--- src/rtl/muldiv_sequencer_if.sv ---
// Request/response bundle between EX, the muldiv sequencer and the shared
// iterative multiplier/divider. slave = the sequencer, master = everything around it.
interface muldiv_sequencer_if #(
  parameter int XLEN = 64,
  parameter int OP_W = 3
);
  logic            flush;
  logic            in_valid;
  logic            in_ready;
  logic [OP_W-1:0] op;
  logic            word_op;
  logic [XLEN-1:0] src1;
  logic [XLEN-1:0] src2;
  logic            out_valid;
  logic            out_ready;
  logic [XLEN-1:0] result;
  logic            busy;
  logic            mul_valid;
  logic            mul_ready;
  logic [1:0]      mul_sign;
  logic            mul_out_valid;
  logic [XLEN-1:0] mul_hi;
  logic [XLEN-1:0] mul_lo;
  logic            div_valid;
  logic            div_ready;
  logic            div_signed;
  logic            div_out_valid;
  logic [XLEN-1:0] quotient;
  logic [XLEN-1:0] remainder;
  logic [XLEN-1:0] a_out;
  logic [XLEN-1:0] b_out;
  logic            kill;

  modport slave (
    input  flush, in_valid, op, word_op, src1, src2, out_ready,
           mul_ready, mul_out_valid, mul_hi, mul_lo,
           div_ready, div_out_valid, quotient, remainder,
    output in_ready, out_valid, result, busy, mul_valid, mul_sign,
           div_valid, div_signed, a_out, b_out, kill
  );

  modport master (
    output flush, in_valid, op, word_op, src1, src2, out_ready,
           mul_ready, mul_out_valid, mul_hi, mul_lo,
           div_ready, div_out_valid, quotient, remainder,
    input  in_ready, out_valid, result, busy, mul_valid, mul_sign,
           div_valid, div_signed, a_out, b_out, kill
  );
endinterface

--- src/rtl/muldiv_sequencer.sv ---
// Sequences one M-extension op at a time through the shared multiplier/divider,
// resolving divide-by-zero and signed overflow locally without engaging the divider.
module muldiv_sequencer #(
  parameter int XLEN = 64,
  parameter int OP_W = 3
) (
  input  logic              clk,
  input  logic              rst,
  muldiv_sequencer_if.slave bus
);

  localparam logic [OP_W-1:0] OP_MUL    = 3'd0;
  localparam logic [OP_W-1:0] OP_MULH   = 3'd1;
  localparam logic [OP_W-1:0] OP_MULHSU = 3'd2;
  localparam logic [OP_W-1:0] OP_MULHU  = 3'd3;
  localparam logic [OP_W-1:0] OP_DIV    = 3'd4;
  localparam logic [OP_W-1:0] OP_DIVU   = 3'd5;
  localparam logic [OP_W-1:0] OP_REM    = 3'd6;
  localparam logic [OP_W-1:0] OP_REMU   = 3'd7;

  localparam logic [XLEN-1:0] ZERO       = {XLEN{1'b0}};
  localparam logic [XLEN-1:0] ALL_ONES   = {XLEN{1'b1}};
  localparam logic [XLEN-1:0] MOST_NEG_D = {1'b1, {(XLEN-1){1'b0}}};
  localparam logic [XLEN-1:0] MOST_NEG_W = {{(XLEN-31){1'b1}}, {31{1'b0}}};

  typedef enum logic [1:0] {
    S_IDLE  = 2'd0,
    S_ISSUE = 2'd1,
    S_WAIT  = 2'd2,
    S_DONE  = 2'd3
  } state_t;

  function automatic logic [XLEN-1:0] sext32(input logic [31:0] v);
    return {{(XLEN-32){v[31]}}, v};
  endfunction

  function automatic logic [XLEN-1:0] zext32(input logic [31:0] v);
    return {{(XLEN-32){1'b0}}, v};
  endfunction

  // W-variant results are always the sign-extended low word, signed or not
  function automatic logic [XLEN-1:0] word_fix(input logic word, input logic [XLEN-1:0] v);
    if (word) begin
      return sext32(v[31:0]);
    end else begin
      return v;
    end
  endfunction

  state_t          state_r;
  logic [OP_W-1:0] op_r;
  logic            word_r;
  logic [XLEN-1:0] a_r;
  logic [XLEN-1:0] b_r;
  logic [XLEN-1:0] result_r;
  logic            out_valid_r;
  logic            busy_r;
  logic            mul_valid_r;
  logic            div_valid_r;
  logic            div_signed_r;
  logic [1:0]      mul_sign_r;
  logic            kill_r;

  logic [OP_W-1:0] eff_op_s;
  logic            is_div_s;
  logic            div_signed_s;
  logic [XLEN-1:0] a_ext_s;
  logic [XLEN-1:0] b_ext_s;
  logic [XLEN-1:0] most_neg_s;
  logic [1:0]      mul_sign_s;
  logic            special_s;
  logic [XLEN-1:0] special_res_s;
  logic [XLEN-1:0] raw_s;
  logic            accept_s;
  logic            unit_ready_s;
  logic            unit_done_s;

  assign bus.in_ready = !rst && (state_r == S_IDLE) && !bus.flush;
  assign accept_s     = bus.in_valid && bus.in_ready;
  assign unit_ready_s = op_r[2] ? bus.div_ready : bus.mul_ready;
  assign unit_done_s  = op_r[2] ? bus.div_out_valid : bus.mul_out_valid;

  // Decode the incoming op: effective op, operand extension, sign fields, special cases
  always_comb begin
    is_div_s     = bus.op[2];
    div_signed_s = bus.op[2] && !bus.op[0];
    if (bus.word_op && !bus.op[2]) begin
      eff_op_s = OP_MUL;
    end else begin
      eff_op_s = bus.op;
    end
    if (bus.word_op) begin
      most_neg_s = MOST_NEG_W;
      if (is_div_s && bus.op[0]) begin
        a_ext_s = zext32(bus.src1[31:0]);
        b_ext_s = zext32(bus.src2[31:0]);
      end else begin
        a_ext_s = sext32(bus.src1[31:0]);
        b_ext_s = sext32(bus.src2[31:0]);
      end
    end else begin
      most_neg_s = MOST_NEG_D;
      a_ext_s    = bus.src1;
      b_ext_s    = bus.src2;
    end
    case (eff_op_s)
      OP_MULH:   mul_sign_s = 2'b11;
      OP_MULHSU: mul_sign_s = 2'b10;
      default:   mul_sign_s = 2'b00;
    endcase
    // op[1] separates REM/REMU from DIV/DIVU
    if (is_div_s && (b_ext_s == ZERO)) begin
      special_s     = 1'b1;
      special_res_s = bus.op[1] ? a_ext_s : ALL_ONES;
    end else if (div_signed_s && (a_ext_s == most_neg_s) && (b_ext_s == ALL_ONES)) begin
      special_s     = 1'b1;
      special_res_s = bus.op[1] ? ZERO : a_ext_s;
    end else begin
      special_s     = 1'b0;
      special_res_s = ZERO;
    end
  end

  // Select the unit output that carries the answer for the latched op
  always_comb begin
    case (op_r)
      OP_MUL:                        raw_s = bus.mul_lo;
      OP_MULH, OP_MULHSU, OP_MULHU:  raw_s = bus.mul_hi;
      OP_DIV, OP_DIVU:               raw_s = bus.quotient;
      OP_REM, OP_REMU:               raw_s = bus.remainder;
      default:                       raw_s = ZERO;
    endcase
  end

  // Sequencer FSM with all of its outputs registered
  always_ff @(posedge clk or posedge rst) begin
    if (rst) begin
      state_r      <= S_IDLE;
      op_r         <= OP_MUL;
      word_r       <= 1'b0;
      a_r          <= ZERO;
      b_r          <= ZERO;
      result_r     <= ZERO;
      out_valid_r  <= 1'b0;
      busy_r       <= 1'b0;
      mul_valid_r  <= 1'b0;
      div_valid_r  <= 1'b0;
      div_signed_r <= 1'b0;
      mul_sign_r   <= 2'b00;
      kill_r       <= 1'b0;
    end else if (bus.flush) begin
      state_r     <= S_IDLE;
      out_valid_r <= 1'b0;
      busy_r      <= 1'b0;
      mul_valid_r <= 1'b0;
      div_valid_r <= 1'b0;
      kill_r      <= (state_r == S_ISSUE) || (state_r == S_WAIT);
    end else begin
      kill_r <= 1'b0;
      case (state_r)
        S_IDLE: begin
          if (accept_s) begin
            op_r         <= eff_op_s;
            word_r       <= bus.word_op;
            a_r          <= a_ext_s;
            b_r          <= b_ext_s;
            mul_sign_r   <= mul_sign_s;
            div_signed_r <= div_signed_s;
            busy_r       <= 1'b1;
            if (special_s) begin
              result_r    <= word_fix(bus.word_op, special_res_s);
              out_valid_r <= 1'b1;
              state_r     <= S_DONE;
            end else begin
              mul_valid_r <= !eff_op_s[2];
              div_valid_r <= eff_op_s[2];
              state_r     <= S_ISSUE;
            end
          end else begin
            state_r <= S_IDLE;
          end
        end
        S_ISSUE: begin
          if (unit_ready_s) begin
            mul_valid_r <= 1'b0;
            div_valid_r <= 1'b0;
            state_r     <= S_WAIT;
          end else begin
            state_r <= S_ISSUE;
          end
        end
        S_WAIT: begin
          if (unit_done_s) begin
            result_r    <= word_fix(word_r, raw_s);
            out_valid_r <= 1'b1;
            state_r     <= S_DONE;
          end else begin
            state_r <= S_WAIT;
          end
        end
        S_DONE: begin
          if (bus.out_ready) begin
            out_valid_r <= 1'b0;
            busy_r      <= 1'b0;
            state_r     <= S_IDLE;
          end else begin
            state_r <= S_DONE;
          end
        end
        default: begin
          out_valid_r <= 1'b0;
          busy_r      <= 1'b0;
          mul_valid_r <= 1'b0;
          div_valid_r <= 1'b0;
          state_r     <= S_IDLE;
        end
      endcase
    end
  end

  assign bus.out_valid  = out_valid_r;
  assign bus.result     = result_r;
  assign bus.busy       = busy_r;
  assign bus.mul_valid  = mul_valid_r;
  assign bus.mul_sign   = mul_sign_r;
  assign bus.div_valid  = div_valid_r;
  assign bus.div_signed = div_signed_r;
  assign bus.a_out      = a_r;
  assign bus.b_out      = b_r;
  assign bus.kill       = kill_r;

endmodule
--- src/flat_wrapper.sv ---
// flat-port wrapper written by rule: the top's interface ports become plain ports
module muldiv_sequencer_flat 
#(
  parameter int XLEN = 64,
  parameter int OP_W = 3
)
  (clk, rst, bus_flush, bus_in_valid, bus_op, bus_word_op, bus_src1, bus_src2, bus_out_ready, bus_mul_ready, bus_mul_out_valid, bus_mul_hi, bus_mul_lo, bus_div_ready, bus_div_out_valid, bus_quotient, bus_remainder, bus_in_ready, bus_out_valid, bus_result, bus_busy, bus_mul_valid, bus_mul_sign, bus_div_valid, bus_div_signed, bus_a_out, bus_b_out, bus_kill);
  muldiv_sequencer_if #(.XLEN(XLEN), .OP_W(OP_W)) bus_i ();
  input  logic clk;
  input  logic rst;
  input wire logic [$bits(bus_i.flush)-1:0] bus_flush;
  input wire logic [$bits(bus_i.in_valid)-1:0] bus_in_valid;
  input wire logic [$bits(bus_i.op)-1:0] bus_op;
  input wire logic [$bits(bus_i.word_op)-1:0] bus_word_op;
  input wire logic [$bits(bus_i.src1)-1:0] bus_src1;
  input wire logic [$bits(bus_i.src2)-1:0] bus_src2;
  input wire logic [$bits(bus_i.out_ready)-1:0] bus_out_ready;
  input wire logic [$bits(bus_i.mul_ready)-1:0] bus_mul_ready;
  input wire logic [$bits(bus_i.mul_out_valid)-1:0] bus_mul_out_valid;
  input wire logic [$bits(bus_i.mul_hi)-1:0] bus_mul_hi;
  input wire logic [$bits(bus_i.mul_lo)-1:0] bus_mul_lo;
  input wire logic [$bits(bus_i.div_ready)-1:0] bus_div_ready;
  input wire logic [$bits(bus_i.div_out_valid)-1:0] bus_div_out_valid;
  input wire logic [$bits(bus_i.quotient)-1:0] bus_quotient;
  input wire logic [$bits(bus_i.remainder)-1:0] bus_remainder;
  output wire logic [$bits(bus_i.in_ready)-1:0] bus_in_ready;
  output wire logic [$bits(bus_i.out_valid)-1:0] bus_out_valid;
  output wire logic [$bits(bus_i.result)-1:0] bus_result;
  output wire logic [$bits(bus_i.busy)-1:0] bus_busy;
  output wire logic [$bits(bus_i.mul_valid)-1:0] bus_mul_valid;
  output wire logic [$bits(bus_i.mul_sign)-1:0] bus_mul_sign;
  output wire logic [$bits(bus_i.div_valid)-1:0] bus_div_valid;
  output wire logic [$bits(bus_i.div_signed)-1:0] bus_div_signed;
  output wire logic [$bits(bus_i.a_out)-1:0] bus_a_out;
  output wire logic [$bits(bus_i.b_out)-1:0] bus_b_out;
  output wire logic [$bits(bus_i.kill)-1:0] bus_kill;
  assign bus_i.flush = bus_flush;
  assign bus_i.in_valid = bus_in_valid;
  assign bus_i.op = bus_op;
  assign bus_i.word_op = bus_word_op;
  assign bus_i.src1 = bus_src1;
  assign bus_i.src2 = bus_src2;
  assign bus_i.out_ready = bus_out_ready;
  assign bus_i.mul_ready = bus_mul_ready;
  assign bus_i.mul_out_valid = bus_mul_out_valid;
  assign bus_i.mul_hi = bus_mul_hi;
  assign bus_i.mul_lo = bus_mul_lo;
  assign bus_i.div_ready = bus_div_ready;
  assign bus_i.div_out_valid = bus_div_out_valid;
  assign bus_i.quotient = bus_quotient;
  assign bus_i.remainder = bus_remainder;
  assign bus_in_ready = bus_i.in_ready;
  assign bus_out_valid = bus_i.out_valid;
  assign bus_result = bus_i.result;
  assign bus_busy = bus_i.busy;
  assign bus_mul_valid = bus_i.mul_valid;
  assign bus_mul_sign = bus_i.mul_sign;
  assign bus_div_valid = bus_i.div_valid;
  assign bus_div_signed = bus_i.div_signed;
  assign bus_a_out = bus_i.a_out;
  assign bus_b_out = bus_i.b_out;
  assign bus_kill = bus_i.kill;
  muldiv_sequencer #(.XLEN(XLEN), .OP_W(OP_W)) u_core (.clk(clk), .rst(rst), .bus(bus_i));
endmodule
--- config.mk ---
export PLATFORM = asap7
export DESIGN_NAME = muldiv_sequencer_flat
export DESIGN_NICKNAME = d
export VERILOG_FILES = /design/src/rtl/muldiv_sequencer_if.sv /design/src/rtl/muldiv_sequencer.sv /design/src/flat_wrapper.sv
export SDC_FILE = /design/constraint.sdc
export NUM_CORES = 1
export LEC_CHECK = 0
export BUFFER_PORTS_ARGS = -buffer_cell BUFx4_ASAP7_75t_R
export CAP_MARGIN = 20
export CORE_MARGIN = 1
export CORE_UTILIZATION = 56
export CORNER = BC
export DETAILED_ROUTE_END_ITERATION = 16
export HOLD_SLACK_MARGIN = 5.0
export PLACE_DENSITY_LB_ADDON = 0.2
export SYNTH_ARGS = -nofsm -noshare
export SYNTH_HDL_FRONTEND = slang
export SYNTH_SLANG_ARGS = --single-unit
export TNS_END_PERCENT = 1
--- constraint.sdc ---
# times in ps, capacitances in fF
create_clock -name clk -period 1960 [get_ports clk]
set_clock_uncertainty 15 [all_clocks]
set_input_delay 392 -clock clk [delete_from_list [all_inputs] [get_ports clk]]
set_output_delay 392 -clock clk [all_outputs]
set_load 0.5 [all_outputs]
--- asap7_excerpts/config.mk ---
# Some lines of asap7/config.mk
# The design's config.mk overrides what is set with ?=.
export DONT_USE_CELLS          = *x1p*_ASAP7* *xp*_ASAP7*
export DONT_USE_CELLS          += SDF* ICG*
export MIN_ROUTING_LAYER       ?= M2
export MIN_CLK_ROUTING_LAYER   ?= M4
export MAX_ROUTING_LAYER       ?= M7
--- asap7_excerpts/tech.lef ---
# Some lines of asap7/lef/asap7_tech_1x_201209.lef
LAYER M2
  TYPE ROUTING ;
  DIRECTION HORIZONTAL ;
  WIDTH 0.018 ;
  PITCH 0.045 0.036 ;
END M2
LAYER M3
  TYPE ROUTING ;
  DIRECTION VERTICAL ;
  PITCH 0.036 ;
  WIDTH 0.018 ;
END M3
LAYER M4
  TYPE ROUTING ;
  DIRECTION HORIZONTAL ;
  PITCH 0.048 ;
  WIDTH 0.024 ;
END M4
LAYER M5
  TYPE ROUTING ;
  DIRECTION VERTICAL ;
  PITCH 0.048 ;
  WIDTH 0.024 ;
END M5
LAYER M6
  TYPE ROUTING ;
  DIRECTION HORIZONTAL ;
  PITCH 0.064 ;
  WIDTH 0.032 ;
END M6
LAYER M7
  TYPE ROUTING ;
  DIRECTION VERTICAL ;
  PITCH 0.064 ;
  WIDTH 0.032 ;
  TYPE ROUTING ;
  DIRECTION VERTICAL ;
END M7
# Some lines of asap7/lef/asap7sc7p5t_28_R_1x_220121a.lef
SITE asap7sc7p5t
  CLASS CORE ;
  SIZE 0.054 BY 0.270 ;
END asap7sc7p5t
--- asap7_excerpts/setRC.tcl ---
# Some lines of asap7/setRC.tcl
# kohm/um and fF/um, for estimates until the routed wires are extracted.
set_layer_rc -layer M2 -resistance 4.62311E-02 -capacitance 1.84542E-01
set_layer_rc -layer M3 -resistance 3.63251E-02 -capacitance 1.53955E-01
set_layer_rc -layer M4 -resistance 2.03083E-02 -capacitance 1.89434E-01
set_layer_rc -layer M5 -resistance 1.93005E-02 -capacitance 1.71593E-01
set_layer_rc -layer M6 -resistance 1.18619E-02 -capacitance 1.76146E-01
set_layer_rc -layer M7 -resistance 1.25311E-02 -capacitance 1.47030E-01
set_wire_rc -signal -resistance 3.23151E-02 -capacitance 1.73323E-01
set_wire_rc -clock -resistance 5.13971E-02 -capacitance 1.44549E-01
--- asap7_excerpts/cells.lib ---
/* Excerpt of the cell library that the flow read, with its values unchanged. It holds, for a
   selection of cell families, the type with the most instances after synthesis of the first run.
   Some cells of the worst setup path after layout of the first run are included. Some of that
   path's arcs have their delay table, with only the index points near the path's slews and loads.
   All files have the units and conditions of the first. Everything else is left out. */
/* asap7/lib/NLDM/asap7sc7p5t_INVBUF_RVT_FF_nldm_220122.lib.gz */
library (asap7sc7p5t_INVBUF_RVT_FF_nldm_211120) {
  delay_model : table_lookup;
  capacitive_load_unit (1,ff);
  leakage_power_unit : "1pW";
  time_unit : "1ps";
  voltage_unit : "1V";
  nom_temperature : 0;
  nom_voltage : 0.77;
  operating_conditions (PVT_0P77V_0C) {
    process : 1;
    temperature : 0;
    voltage : 0.77;
  }
  lu_table_template (delay_template_7x7_x1) {
    variable_1 : input_net_transition;
    variable_2 : total_output_net_capacitance;
  }
  cell (BUFx3_ASAP7_75t_R) {
    area : 0.08748;
    pin (Y) {
      direction : output;
      function : "A";
      timing () {
        related_pin : "A";
        timing_sense : positive_unate;
        timing_type : combinational;
        cell_rise (delay_template_7x7_x1) {
          index_1 ("5, 10, 20, 40");
          index_2 ("46.08, 92.16");
          values ( \
            "52.1587, 92.8633", \
            "53.6453, 94.3518", \
            "56.3511, 97.0527", \
            "60.0748, 100.767" \
          );
        }
      }
    }
    pin (A) {
      direction : input;
      capacitance : 0.693513;
      rise_capacitance : 0.693366;
      fall_capacitance : 0.693513;
    }
  }
  cell (BUFx4_ASAP7_75t_R) {
    area : 0.10206;
    pin (Y) {
      direction : output;
      function : "A";
      timing () {
        related_pin : "A";
        timing_sense : positive_unate;
        timing_type : combinational;
        cell_rise (delay_template_7x7_x1) {
          index_1 ("80, 160");
          index_2 ("2.88, 5.76");
          values ( \
            "34.7753, 37.6131", \
            "43.6238, 46.7362" \
          );
        }
        cell_fall (delay_template_7x7_x1) {
          index_1 ("5, 10");
          index_2 ("2.88, 5.76");
          values ( \
            "18.9473, 21.5124", \
            "20.4529, 23.065" \
          );
        }
      }
    }
    pin (A) {
      direction : input;
      capacitance : 0.581966;
      rise_capacitance : 0.581966;
      fall_capacitance : 0.581489;
    }
  }
  cell (INVx1_ASAP7_75t_R) {
    area : 0.04374;
    leakage_power () {
      value : 32.6162;
    }
    pin (Y) {
      direction : output;
      function : "!A";
      timing () {
        related_pin : "A";
        timing_sense : negative_unate;
        timing_type : combinational;
        cell_rise (delay_template_7x7_x1) {
          index_1 ("10, 20, 40");
          index_2 ("0.72, 1.44, 2.88");
          values ( \
            "6.61307, 8.77241, 12.5882", \
            "8.68634, 11.5546, 16.0743", \
            "11.5826, 15.3862, 21.4407" \
          );
        }
      }
    }
    pin (A) {
      direction : input;
      capacitance : 0.683716;
      rise_capacitance : 0.683678;
      fall_capacitance : 0.683716;
    }
  }
}
/* asap7/lib/NLDM/asap7sc7p5t_OA_RVT_FF_nldm_211120.lib.gz */
library (asap7sc7p5t_OA_RVT_FF_nldm_211120) {
  cell (OA21x2_ASAP7_75t_R) {
    area : 0.10206;
    leakage_power () {
      value : 118.393;
    }
    pin (Y) {
      direction : output;
      function : "(A1 * B) + (A2 * B)";
    }
    pin (A1) {
      direction : input;
      capacitance : 0.618357;
      rise_capacitance : 0.61012;
      fall_capacitance : 0.618357;
    }
    pin (A2) {
      direction : input;
      capacitance : 0.64849;
      rise_capacitance : 0.64849;
      fall_capacitance : 0.648421;
    }
    pin (B) {
      direction : input;
      capacitance : 0.636321;
      rise_capacitance : 0.636321;
      fall_capacitance : 0.629252;
    }
  }
}
/* asap7/lib/NLDM/asap7sc7p5t_SIMPLE_RVT_FF_nldm_211120.lib.gz */
library (asap7sc7p5t_SIMPLE_RVT_FF_nldm_250407) {
  lu_table_template (delay_template_7x7) {
    variable_1 : input_net_transition;
    variable_2 : total_output_net_capacitance;
  }
  cell (AND2x2_ASAP7_75t_R) {
    area : 0.08748;
    pin (Y) {
      direction : output;
      function : "(A * B)";
      timing () {
        related_pin : "B";
        timing_sense : positive_unate;
        timing_type : combinational;
        cell_rise (delay_template_7x7) {
          index_1 ("10, 20, 40");
          index_2 ("23.04, 46.08, 92.16");
          values ( \
            "46.0984, 76.553, 137.348", \
            "48.7714, 79.2408, 140.036", \
            "52.5519, 83.0027, 143.811" \
          );
        }
      }
    }
    pin (A) {
      direction : input;
      capacitance : 0.565527;
      rise_capacitance : 0.565527;
      fall_capacitance : 0.554236;
    }
    pin (B) {
      direction : input;
      capacitance : 0.577011;
      rise_capacitance : 0.576139;
      fall_capacitance : 0.577011;
    }
  }
  cell (AND3x1_ASAP7_75t_R) {
    area : 0.08748;
    pin (Y) {
      direction : output;
      function : "(A * B * C)";
      timing () {
        related_pin : "C";
        timing_sense : positive_unate;
        timing_type : combinational;
        cell_rise (delay_template_7x7) {
          index_1 ("40, 80, 160");
          index_2 ("0.72, 1.44");
          values ( \
            "20.7297, 23.4116", \
            "23.4045, 26.1564", \
            "27.0181, 29.9648" \
          );
        }
      }
    }
    pin (A) {
      direction : input;
      capacitance : 0.653322;
      rise_capacitance : 0.652422;
      fall_capacitance : 0.653322;
    }
    pin (B) {
      direction : input;
      capacitance : 0.612447;
      rise_capacitance : 0.612447;
      fall_capacitance : 0.601276;
    }
    pin (C) {
      direction : input;
      capacitance : 0.645417;
      rise_capacitance : 0.645417;
      fall_capacitance : 0.633478;
    }
  }
}
/* asap7/lib/NLDM/asap7sc7p5t_SEQ_RVT_FF_nldm_220123.lib */
library (asap7sc7p5t_SEQ_RVT_FF_nldm_220123) {
  cell (DFFASRHQNx1_ASAP7_75t_R) {
    area : 0.37908;
    leakage_power () {
      value : 190.671;
    }
    pin (QN) {
      direction : output;
      function : "IQN";
    }
    pin (CLK) {
      direction : input;
      capacitance : 0.503152;
      rise_capacitance : 0.503152;
      fall_capacitance : 0.502958;
    }
    pin (D) {
      direction : input;
      capacitance : 0.623429;
      rise_capacitance : 0.623429;
      fall_capacitance : 0.620511;
    }
    pin (RESETN) {
      direction : input;
      capacitance : 0.802909;
      rise_capacitance : 0.802909;
      fall_capacitance : 0.800303;
    }
    pin (SETN) {
      direction : input;
      capacitance : 1.16446;
      rise_capacitance : 1.16211;
      fall_capacitance : 1.16446;
    }
    ff (IQN,IQNN) {
      clear : "!SETN";
      clocked_on : "CLK";
      next_state : "!D";
      preset : "!RESETN";
    }
  }
}
# --- Use of the excerpt's cells after synthesis of the first run ---
synth_cell_usage:
  columns: ["lib_cell", "n", "total_area_um2"]
  rows:
  - ["INVx1", 279, 12.203]
  - ["DFFASRHQNx1", 206, 78.090]
  - ["OA21x2", 200, 20.412]
  - ["AND2x2", 108, 9.448]
  - ["BUFx3", 12, 1.050]
  - ["AND3x1", 11, 0.962]
  - ["types not in the excerpt (25)", 768, 77.945]
  - ["all cells", 1584, 200.110]

# --- Worst setup path after layout of the first run, arc by arc ---
# Loads are pin plus wire capacitance. Wire resistance can move a delay away from a plain table lookup.
layout_path_start:
  path_type: "input-to-output"
  port_arrival_ps: 392.0
layout_arcs:
  columns: ["lib_cell", "arc", "edges", "wire_delay_in_ps", "in_slew_ps", "output_load_fF", "arc_delay_ps", "out_arrival_ps"]
  rows:
  - ["BUFx4", "A to Y", "fall to fall", 0.3, 1.0, 5.39, 19.7, 412.0]
  - ["INVx1", "A to Y", "fall to rise", 0.7, 13.1, 2.57, 12.7, 425.5]
  - ["AND2x2", "B to Y", "rise to rise", 0.1, 18.6, 30.67, 52.9, 478.5]
  - ["AND3x1", "C to Y", "rise to rise", 1.6, 104.0, 0.71, 24.4, 504.5]
  - ["BUFx3", "A to Y", "rise to rise", 0.0, 10.8, 55.90, 52.5, 557.0]
  - ["BUFx4", "A to Y", "rise to rise", 19.3, 138.5, 0.73, 39.0, 615.3]
layout_capture:
  arrival_time_ps: 615.3
  required_ps: 1553.0
  path_slack_ps: 937.7

==> flow_metrics.env, run 1 <==
export IMPL_synth_avg_cell_area_um2=0.1263
export IMPL_period_minus_slack_ps=1022
export IMPL_crit_type="primary input to output port"
export IMPL_yosysSeqAreaShare_pct=39.02
export IMPL_rsz0062_at_grt="no"
export IMPL_portBuffers=597
export IMPL_final_util_pct=77.57
export IMPL_cp_start_kind="primary input"
export IMPL_grt_pass1_wl_mm=9.801
export IMPL_drt_total_wl_mm=6.719
export IMPL_leakage_nw=153.7
export IMPL_cp_required_ps=1553
export IMPL_grt_pass1_vias=17420
export IMPL_initial_utilization_pct=57.00
export IMPL_worstSetupEndpointType="output port"
export IMPL_htreeDepth=1
export IMPL_clk_latency_ps=72
export IMPL_yosysUniqueCellTypes=31
export IMPL_finalMaxSlewViolations=0
export IMPL_cts_root_buffer="BUFx4"
export IMPL_clock_tree_buffer_depth=3
export IMPL_grt_max_degree=99
export IMPL_cts_hold_buf=0
export IMPL_ys_warn_count=1
export IMPL_num_rows=69
export IMPL_cp_data_arrival_time_ps=615
export IMPL_pin_count=598
export IMPL_hold_violations=0
export IMPL_drtIter0Drc=473
export IMPL_min_path_type="flop to flop"
export IMPL_num_vias=19180
export IMPL_dieWidth_um=20.90
export IMPL_peakVddDrop_v=0.0008937
export IMPL_netlist_area_um2=200.1
export IMPL_max_slew_worst_pin_slew_ps=230.9
export IMPL_fin_crit_sh_pct=52.16
export IMPL_status="finished, final reports clean"
export IMPL_clkSinkCount=206
export IMPL_layout_commonest_cell="BUFx4"
export IMPL_numCtsBuffers=24
export IMPL_synth_seq_cells=206
export IMPL_relSlewSlack_pct=27.83
export IMPL_die_height_um=20.90
export IMPL_cap_violations=0
export IMPL_tns_ps=0
export IMPL_num_antenna_cells=0
export IMPL_grtUsageTotal_pct=17.79
export IMPL_grt_ovfl_total=0
export IMPL_drc=0
export IMPL_final_cell_mix="BUFx4, INVx1, DFFASRHQNx1, TIEHIx1, OA21x2"
export IMPL_place_congestion=0.6296
export IMPL_die_area_um2=436.9
export IMPL_cts_tree="built"
export IMPL_wl_per_cell_um=2.740
export IMPL_cp_max_fo=68
export IMPL_nets=2695
export IMPL_drive_gt1_share_pct=48.92
export IMPL_firstDrtPassIters=5
export IMPL_core_area_um2=351.1
export IMPL_path_clk_slew_ps=12
export IMPL_dp_hpwl_mm=5.169
export IMPL_setup_viol=0
export IMPL_power_density_nw_per_um2=2344
export IMPL_synthToLayoutAreaGrowth_pct=36.10
export IMPL_synthCells=1584
export IMPL_antenna_left=0
export IMPL_via_per_inst=7.823
export IMPL_nFillCells=1835
export IMPL_post_cts_resized=0
export IMPL_cts_setup_buffers=0
export IMPL_fmax_ghz=0.9782
==> flip-flops by register name, summed over array words and instances (netlist names) <==
name	count
u_core.bus.kill	1
u_core.word_r	1
u_core.bus.mul_valid	1
u_core.bus.b_out	64
u_core.bus.div_signed	1
u_core.bus.result	64
u_core.state_r	2
u_core.bus.mul_sign	2
u_core.op_r	3
u_core.bus.busy	1
u_core.bus.div_valid	1
u_core.bus.a_out	64
u_core.bus.out_valid	1
==> cells in the mapped netlist <==
library cell	instances	area [um2]
INVx1	279	12.20
DFFASRHQNx1	206	78.09
OA21x2	200	20.41
AO21x1	177	15.48
BUFx2	110	8.019
AND2x2	108	9.448
OA211x2	99	11.55
AOI21x1	68	7.932
OA22x2	62	9.040
NAND2x1	46	4.024
OR4x1	39	3.980
OR3x1	38	3.324
AO32x1	33	3.849
AND4x1	22	2.245
NOR2x1	15	1.312
AND5x1	14	1.633
OR5x1	13	1.516
BUFx3	12	1.050
AND3x1	11	0.9623
OAI21x1	9	1.050
OR2x2	6	0.5249
BUFx6f	4	0.5832
NOR3x1	3	0.4811
AOI211x1	2	0.3499
NAND3x1	2	0.3208
AND2x4	1	0.1458
INVx2	1	0.05832
OAI22x1	1	0.1458
TIEHIx1	1	0.04374
XNOR2x1	1	0.1750
XNOR2x2	1	0.1604
==> metal layers <==
| layer | up-vias | routed length (um) | track usage (%) |
|---|---|---|---|
| M1 | 6717 | - | - |
| M2 | 9953 | 1914 | 38.16 |
| M3 | 2120 | 3086 | 34.80 |
| M4 | 389 | 1290 | 8.749 |
| M5 | 2 | 427 | 6.129 |
| M6 | 2 | 0 | 0 |
| M7 | - | 0 | 0 |
==> final timing paths <==
check / from / to / slack, ps / cells after the start
min in group asynchronous: rst / u_core.bus.result[16] / 319 / 2
min reg2reg: u_core.bus.result[31] / u_core.bus.result[31] / 24 / 1
min: u_core.bus.result[31] / u_core.bus.result[31] / 24 / 1
max reg2reg: u_core.state_r[0] / u_core.bus.a_out[31] / 1470 / 6
max: bus_flush / bus_in_ready / 938 / 6
max in group asynchronous: rst / u_core.bus.result[31] / 1402 / 4
==> worst max-delay path: stages <==
cell	delay (ps)
BUFx4	20
INVx1	13
AND2x2	53
AND3x1	24
BUFx3	52
BUFx4	39
==> report_power, final <==
part           switching [mW]  total (mW)  internal, mW
Clock                  0.0578       0.136        0.0783
Sequential             0.0198       0.211         0.191
Combinational           0.114       0.291         0.177
==> logic make-up (layout without fill, tap and decap cells) <==
logic type,count (synthesis),after routing,synth area share (%)
AOI/OAI and AO/OA,651,651,34.89
other,1,206,0.02186
xor gates and xnor gates,2,2,0.1676
buffers and inverters,406,931,10.95
DFF,206,206,39.02
and+or+nand+nor,318,318,14.95
==> per-stage QoR <==
step                hold WS (ps)  instances  power, mW  cell area (um2)  setup slack [ps]
finish                     23.84       2452     0.6385            272.4             937.7
global route               25.18       2452     0.6548            272.4             931.8
CTS                        23.60       2450     0.6357            271.7             945.7
detailed placement         23.08       2408     0.5019            265.5             945.7
global placement           23.01       2408     0.4985            265.5             946.5
floorplan                  21.87       1789     0.3813            209.1             589.9
==> area by class of cell <==
class / instances / area (um2) / area share, %
Tie cell: 206 / 9.010 / 3.308
Clock inverter: 2 / 0.1750 / 0.06424
Multi-Input combinational cell: 971 / 100.2 / 36.78
Inverter: 280 / 12.29 / 4.513
Clock buffer: 40 / 6.080 / 2.232
Tap cell: 138 / 4.024 / 1.478
Timing Repair Buffer: 609 / 62.50 / 22.95
Sequential cell: 206 / 78.09 / 28.67
(Power assumes the default switching activity.)
==> run 2, diff against run 1 <==
--- a/config.mk
+++ b/config.mk
@@ -8,7 +8,7 @@
 export BUFFER_PORTS_ARGS = -buffer_cell BUFx4_ASAP7_75t_R
 export CAP_MARGIN = 20
 export CORE_MARGIN = 1
-export CORE_UTILIZATION = 56
+export CORE_UTILIZATION = 47
 export CORNER = BC
 export DETAILED_ROUTE_END_ITERATION = 16
 export HOLD_SLACK_MARGIN = 5.0
==> constraint.sdc (replaced) <==
# times in ps, capacitances in fF
create_clock -name clk -period 856 [get_ports clk]
set_clock_uncertainty 15 [all_clocks]
set_input_delay 171.2 -clock clk [delete_from_list [all_inputs] [get_ports clk]]
set_output_delay 171.2 -clock clk [all_outputs]
set_load 0.5 [all_outputs]
==> flow_metrics.env, run 2 (synthesis gave the netlist of run 1 again) <==
export IMPL_status="finished, final reports clean"
export IMPL_num_vias=18920
export IMPL_grt_pass1_vias=17260
export IMPL_max_slew_worst_pin_slew_ps=311.5
export IMPL_num_antenna_cells=0
export IMPL_cts_hold_buf=0
export IMPL_numCtsBuffers=25
export IMPL_htreeDepth=1
export IMPL_final_cell_mix="BUFx4, INVx1, DFFASRHQNx1, TIEHIx1, OA21x2"
export IMPL_grt_max_degree=111
export IMPL_layout_commonest_cell="BUFx4"
export IMPL_drive_gt1_share_pct=49.05
export IMPL_setup_viol=0
export IMPL_finalMaxSlewViolations=0
export IMPL_r2r_slack_ps=416
export IMPL_portBuffers=597
export IMPL_m2_usage_pct=34.98
export IMPL_drtIter0Drc=498
export IMPL_grt_pass1_wl_mm=9.988
export IMPL_post_cts_resized=0
export IMPL_place_area_um2=266.0
export IMPL_path_clk_slew_ps=12
export IMPL_tns_ps=0
export IMPL_firstDrtPassIters=4
export IMPL_min_path_type="flop to flop"
export IMPL_cp_data_arrival_time_ps=402
export IMPL_wl_per_cell_um=2.792
export IMPL_nFillCells=2315
export IMPL_pin_count=598
export IMPL_grt_ovfl_total=0
export IMPL_relSlewSlack_pct=2.649
export IMPL_nets=2694
export IMPL_cp_required_ps=670
export IMPL_core_area_um2=422.2
export IMPL_die_height_um=22.63
export IMPL_worstSetupEndpointType="output port"
export IMPL_fmax_ghz=1.699
export IMPL_place_congestion=0.5952
export IMPL_power_density_nw_per_um2=5429
export IMPL_drc=0
export IMPL_final_util_pct=64.63
export IMPL_cp_max_fo=68
export IMPL_totalPowerFinal_mw=1.481
export IMPL_use_m3_pct=30.10
export IMPL_gr_usage_m4_pct=6.351
export IMPL_die_area_um2=512.3
export IMPL_rsz0062_at_grt="no"
export IMPL_crit_type="primary input to output port"
export IMPL_cts_root_buffer="BUFx4"
export IMPL_dieWidth_um=22.63
export IMPL_clk_latency_ps=74
export IMPL_hold_violations=0
export IMPL_finalHoldWorstSlack_ps=23.57
export IMPL_leakage_nw=153.7
export IMPL_cts_setup_buffers=0
export IMPL_clock_tree_buffer_depth=3
export IMPL_fin_crit_sh_pct=68.77
export IMPL_antenna_left=0
export IMPL_period_minus_slack_ps=588.6
export IMPL_busiest_layer="M2"
export IMPL_via_per_inst=7.666
export IMPL_dp_hpwl_mm=5.244
export IMPL_num_rows=76
export IMPL_cts_tree="built"
export IMPL_peakVddDrop_v=0.001972
export IMPL_cap_violations=0
export IMPL_initial_utilization_pct=47.40
export IMPL_drt_total_wl_mm=6.891
export IMPL_fin_area_um2=272.9
export IMPL_grtUsageTotal_pct=15.56
export IMPL_clkSinkCount=206
export IMPL_cp_start_kind="primary input"
export IMPL_synthToLayoutAreaGrowth_pct=36.35
## run 2: stage by stage
stage | setup slack [ps] | cells
after floorplan | 169.8 | 1789
after global placement | 281.6 | 2422
after detailed placement | 278.7 | 2422
after CTS | 279.0 | 2468
after global routing | 267.5 | 2468
final | 267.4 | 2468
## run 2: report_power, final
group	switching [mW]	leakage (nW)	internal [mW]
clock network	0.136	5.78	0.198
logic	0.259	124	0.404
registers	0.0455	24.0	0.438
total	0.441	154	1.04
## run 2: final timing paths
| kind | from | to | depth (start not counted) |
|---|---|---|---|
| max in group asynchronous | rst | u_core.bus.b_out[12] | 3 |
| setup reg to reg | u_core.op_r[2] | u_core.bus.result[63] | 6 |
| hold reg to reg | u_core.bus.mul_sign[0] | u_core.bus.mul_sign[0] | 1 |
| hold / removal | u_core.bus.mul_sign[0] | u_core.bus.mul_sign[0] | 1 |
| setup / recovery | bus_flush | bus_in_ready | 6 |
| min in group asynchronous | rst | u_core.bus.result[12] | 2 |
## run 2: cell type report
class	instances	area (um2)	share of cell area (%)
clock buffers	44	6.692	2.453
repair buffers	607	61.92	22.69
clock inverters	2	0.1458	0.05344
flip-flops and latches	206	78.09	28.62
well taps	152	4.432	1.624
multi-input cells	971	100.2	36.74
inverters	280	12.32	4.515
tie cells	206	9.010	3.302
## run 2: routing by layer
layer / share of wire [%] / routed length, um / vias to the layer above
M6: 0 / 0 / 2
M2: 33 / 2270 / 10070
M7: 0 / 0 / -
M5: 6.3 / 433 / 2
M3: 46 / 3136 / 1727
M1: - / - / 6720
M4: 15 / 1049 / 396
## run 2: worst max-delay path, stage by stage
cell and delay (ps):
BUFx4 19, INVx1 13, AND2x2 55, AND3x1 25, BUFx3 43, BUFx4 41
==> run 3, diff against run 2 <==
--- a/config.mk
+++ b/config.mk
@@ -5,10 +5,11 @@
 export SDC_FILE = /design/constraint.sdc
 export NUM_CORES = 1
 export LEC_CHECK = 0
+export ABC_AREA = 1
 export BUFFER_PORTS_ARGS = -buffer_cell BUFx4_ASAP7_75t_R
 export CAP_MARGIN = 20
 export CORE_MARGIN = 1
-export CORE_UTILIZATION = 47
+export CORE_UTILIZATION = 49
 export CORNER = BC
 export DETAILED_ROUTE_END_ITERATION = 16
 export HOLD_SLACK_MARGIN = 5.0
==> constraint.sdc (replaced) <==
# times in ps, capacitances in fF
create_clock -name clk -period 520 [get_ports clk]
set_clock_uncertainty 15 [all_clocks]
set_input_delay 104 -clock clk [delete_from_list [all_inputs] [get_ports clk]]
set_output_delay 104 -clock clk [all_outputs]
set_load 0.5 [all_outputs]
==> flow_metrics.env, run 3 <==
export IMPL_path_clk_slew_ps=13
export IMPL_dieWidth_um=24.32
export IMPL_drc=0
export IMPL_ys_warn_count=1
export IMPL_cp_data_arrival_time_ps=458
export IMPL_min_path_type="flop to flop"
export IMPL_cts_hold_buf=0
export IMPL_post_cts_resized=0
export IMPL_cp_top_family="simple AND/OR/NAND/NOR gates"
export IMPL_setup_viol=0
export IMPL_initial_utilization_pct=49.58
export IMPL_fmax_ghz=2.342
export IMPL_rsz0062_at_grt="no"
export IMPL_yosys_top_cells_count="AO21x1, INVx1, NOR2x1"
export IMPL_dp_hpwl_mm=6.047
export IMPL_portBuffers=597
export IMPL_cpMostUsedCell="NAND2x1"
export IMPL_num_vias=20680
export IMPL_nFillCells=2803
export IMPL_cts_setup_buffers=0
export IMPL_die_height_um=24.32
export IMPL_cp_max_fo=53
export IMPL_fin_area_um2=315.5
export IMPL_slowest_stage="AND2x2"
export IMPL_fin_crit_sh_pct=82.12
export IMPL_cp_required_ps=551
export IMPL_place_area_um2=309.4
export IMPL_synth_flop_cell="DFFASRHQNx1"
export IMPL_final_cell_mix="BUFx4, AO21x1, INVx1"
export IMPL_place_congestion=0.6044
export IMPL_synthToLayoutAreaGrowth_pct=29.21
export IMPL_grtUsageTotal_pct=15.08
export IMPL_clk_latency_ps=63
export IMPL_cp_start_kind="primary input"
export IMPL_final_util_pct=64.06
export IMPL_totalPowerFinal_mw=2.513
export IMPL_yosysUniqueCellTypes=32
export IMPL_drt_total_wl_mm=7.457
export IMPL_async_flop_share_pct=100.0
export IMPL_grt_ovfl_total=0
export IMPL_antenna_left=0
export IMPL_num_antenna_cells=0
export IMPL_firstDrtPassIters=4
export IMPL_grt_pass1_vias=20100
export IMPL_worstSetupEndpointType="flop"
export IMPL_synth_avg_cell_area_um2=0.1183
export IMPL_cap_violations=0
export IMPL_grt_max_degree=86
export IMPL_clkSinkCount=206
export IMPL_netlist_area_um2=244.2
export IMPL_synth_top_cells_by_area="DFFASRHQNx1, AO21x1, NOR2x1"
export IMPL_num_rows=82
export IMPL_max_stage_delay_ps=37
export IMPL_drive_gt1_share_pct=32.17
export IMPL_crit_chain="BUFx4 > INVx4 > NAND2x1 > AND2x2 > NAND2x1 > NOR2x1 > NAND2x1 > NOR2x1 > NAND2x2 > OAI21x1 > NAND2x1 > AOI21x1 > BUFx6f > AND2x2 > NOR2x1"
export IMPL_leakage_nw=177.8
export IMPL_period_minus_slack_ps=427.0
export IMPL_htreeDepth=1
export IMPL_crit_type="primary input to flop"
export IMPL_wl_per_cell_um=2.542
export IMPL_pin_count=598
export IMPL_via_per_inst=7.048
export IMPL_nets=3160
export IMPL_drtIter0Drc=595
export IMPL_crit_buf_inv=3
export IMPL_yosysSeqAreaShare_pct=31.98
export IMPL_relSlewSlack_pct=22.38
export IMPL_core_area_um2=492.6
export IMPL_cts_tree="built"
export IMPL_tns_ps=0
export IMPL_peakVddDrop_v=0.003536
export IMPL_grt_pass1_wl_mm=11.19
export IMPL_layout_commonest_cell="BUFx4"
export IMPL_synth_most_common_cell="AO21x1"
export IMPL_max_slew_worst_pin_slew_ps=248.4
export IMPL_yosys_area_top_type="DFFASRHQNx1"
export IMPL_yosysTopAreaCellShare_pct=31.98
export IMPL_synthCells=2064
export IMPL_synth_seq_cells=206
export IMPL_numCtsBuffers=14
export IMPL_clock_tree_buffer_depth=3
export IMPL_finalMaxSlewViolations=0
export IMPL_cts_root_buffer="BUFx8"
export IMPL_die_area_um2=591.7
export IMPL_power_density_nw_per_um2=7964
export IMPL_hold_violations=0
export IMPL_status="finished, final reports clean"
run 3: worst register-to-register path: cells and delay by family, from the launching register on:
family	cells	stage delay [ps]
DFF	1	39
AOI/OAI and AO/OA	5	179
buffers and inverters	2	77
and+or+nand+nor	2	49
run 3: final cells by class:
cell class | instances | area, um2 | area share, %
multi-input combinational | 1408 | 140.3 | 44.46
sequential | 206 | 78.09 | 24.75
timing repair buffer | 627 | 63.96 | 20.27
tie | 206 | 9.010 | 2.856
inverter | 300 | 13.24 | 4.196
tap | 164 | 4.782 | 1.516
clock buffer | 20 | 5.424 | 1.719
clock inverter | 3 | 0.7582 | 0.2403
run 3: kinds of logic (layout without fill, tap and decap cells):
logic type / after synthesis / in the layout / share of synthesized area [%]
other: 1 / 206 / 0.01791
buffers and inverters: 449 / 950 / 10.57
flip-flops: 206 / 206 / 31.98
AO/OA/AOI/OAI: 693 / 693 / 29.32
XOR/XNOR: 1 / 1 / 0.06568
AND/OR/NAND/NOR: 714 / 714 / 28.04
run 3: stage by stage:
| stage | cells | setup slack (ps) | hold slack, ps |
|---|---|---|---|
| after floorplan | 2269 | 50.89 | 22.01 |
| after global placement | 2911 | 67.59 | 23.58 |
| after detailed placement | 2911 | 58.08 | 24.13 |
| after CTS | 2934 | 121.3 | 24.32 |
| after global routing | 2934 | 91.60 | 25.70 |
| final | 2934 | 92.95 | 24.81 |
run 3: final timing paths:
path / from / endpoint / slack (ps) / depth (start not counted)
worst max register to register: u_core.op_r[2] / u_core.bus.result[37] / 144 / 9
worst min register to register: u_core.bus.mul_valid / u_core.bus.mul_valid / 25 / 1
max in group asynchronous: rst / u_core.bus.b_out[33] / 326 / 3
worst max-delay path: bus_word_op / u_core.bus.result[30] / 93 / 15
min in group asynchronous: rst / u_core.bus.a_out[2] / 37 / 2
worst min-delay path: u_core.bus.mul_valid / u_core.bus.mul_valid / 25 / 1
run 3: power by group:
group	leakage [nW]	switching, mW	internal (mW)
registers	23.0	0.0640	0.688
clock network	5.63	0.230	0.297
logic	149	0.582	0.652
total	178	0.876	1.64
run 3: per-layer routing:
metal,vias up,wire (um),global-route usage (%)
M1,7835,-,-
M2,11030,2234,29.59
M3,1401,3542,30.14
M4,405,1078,7.932
M5,2,599,6.683
M6,4,2,0.05287
M7,-,0,0
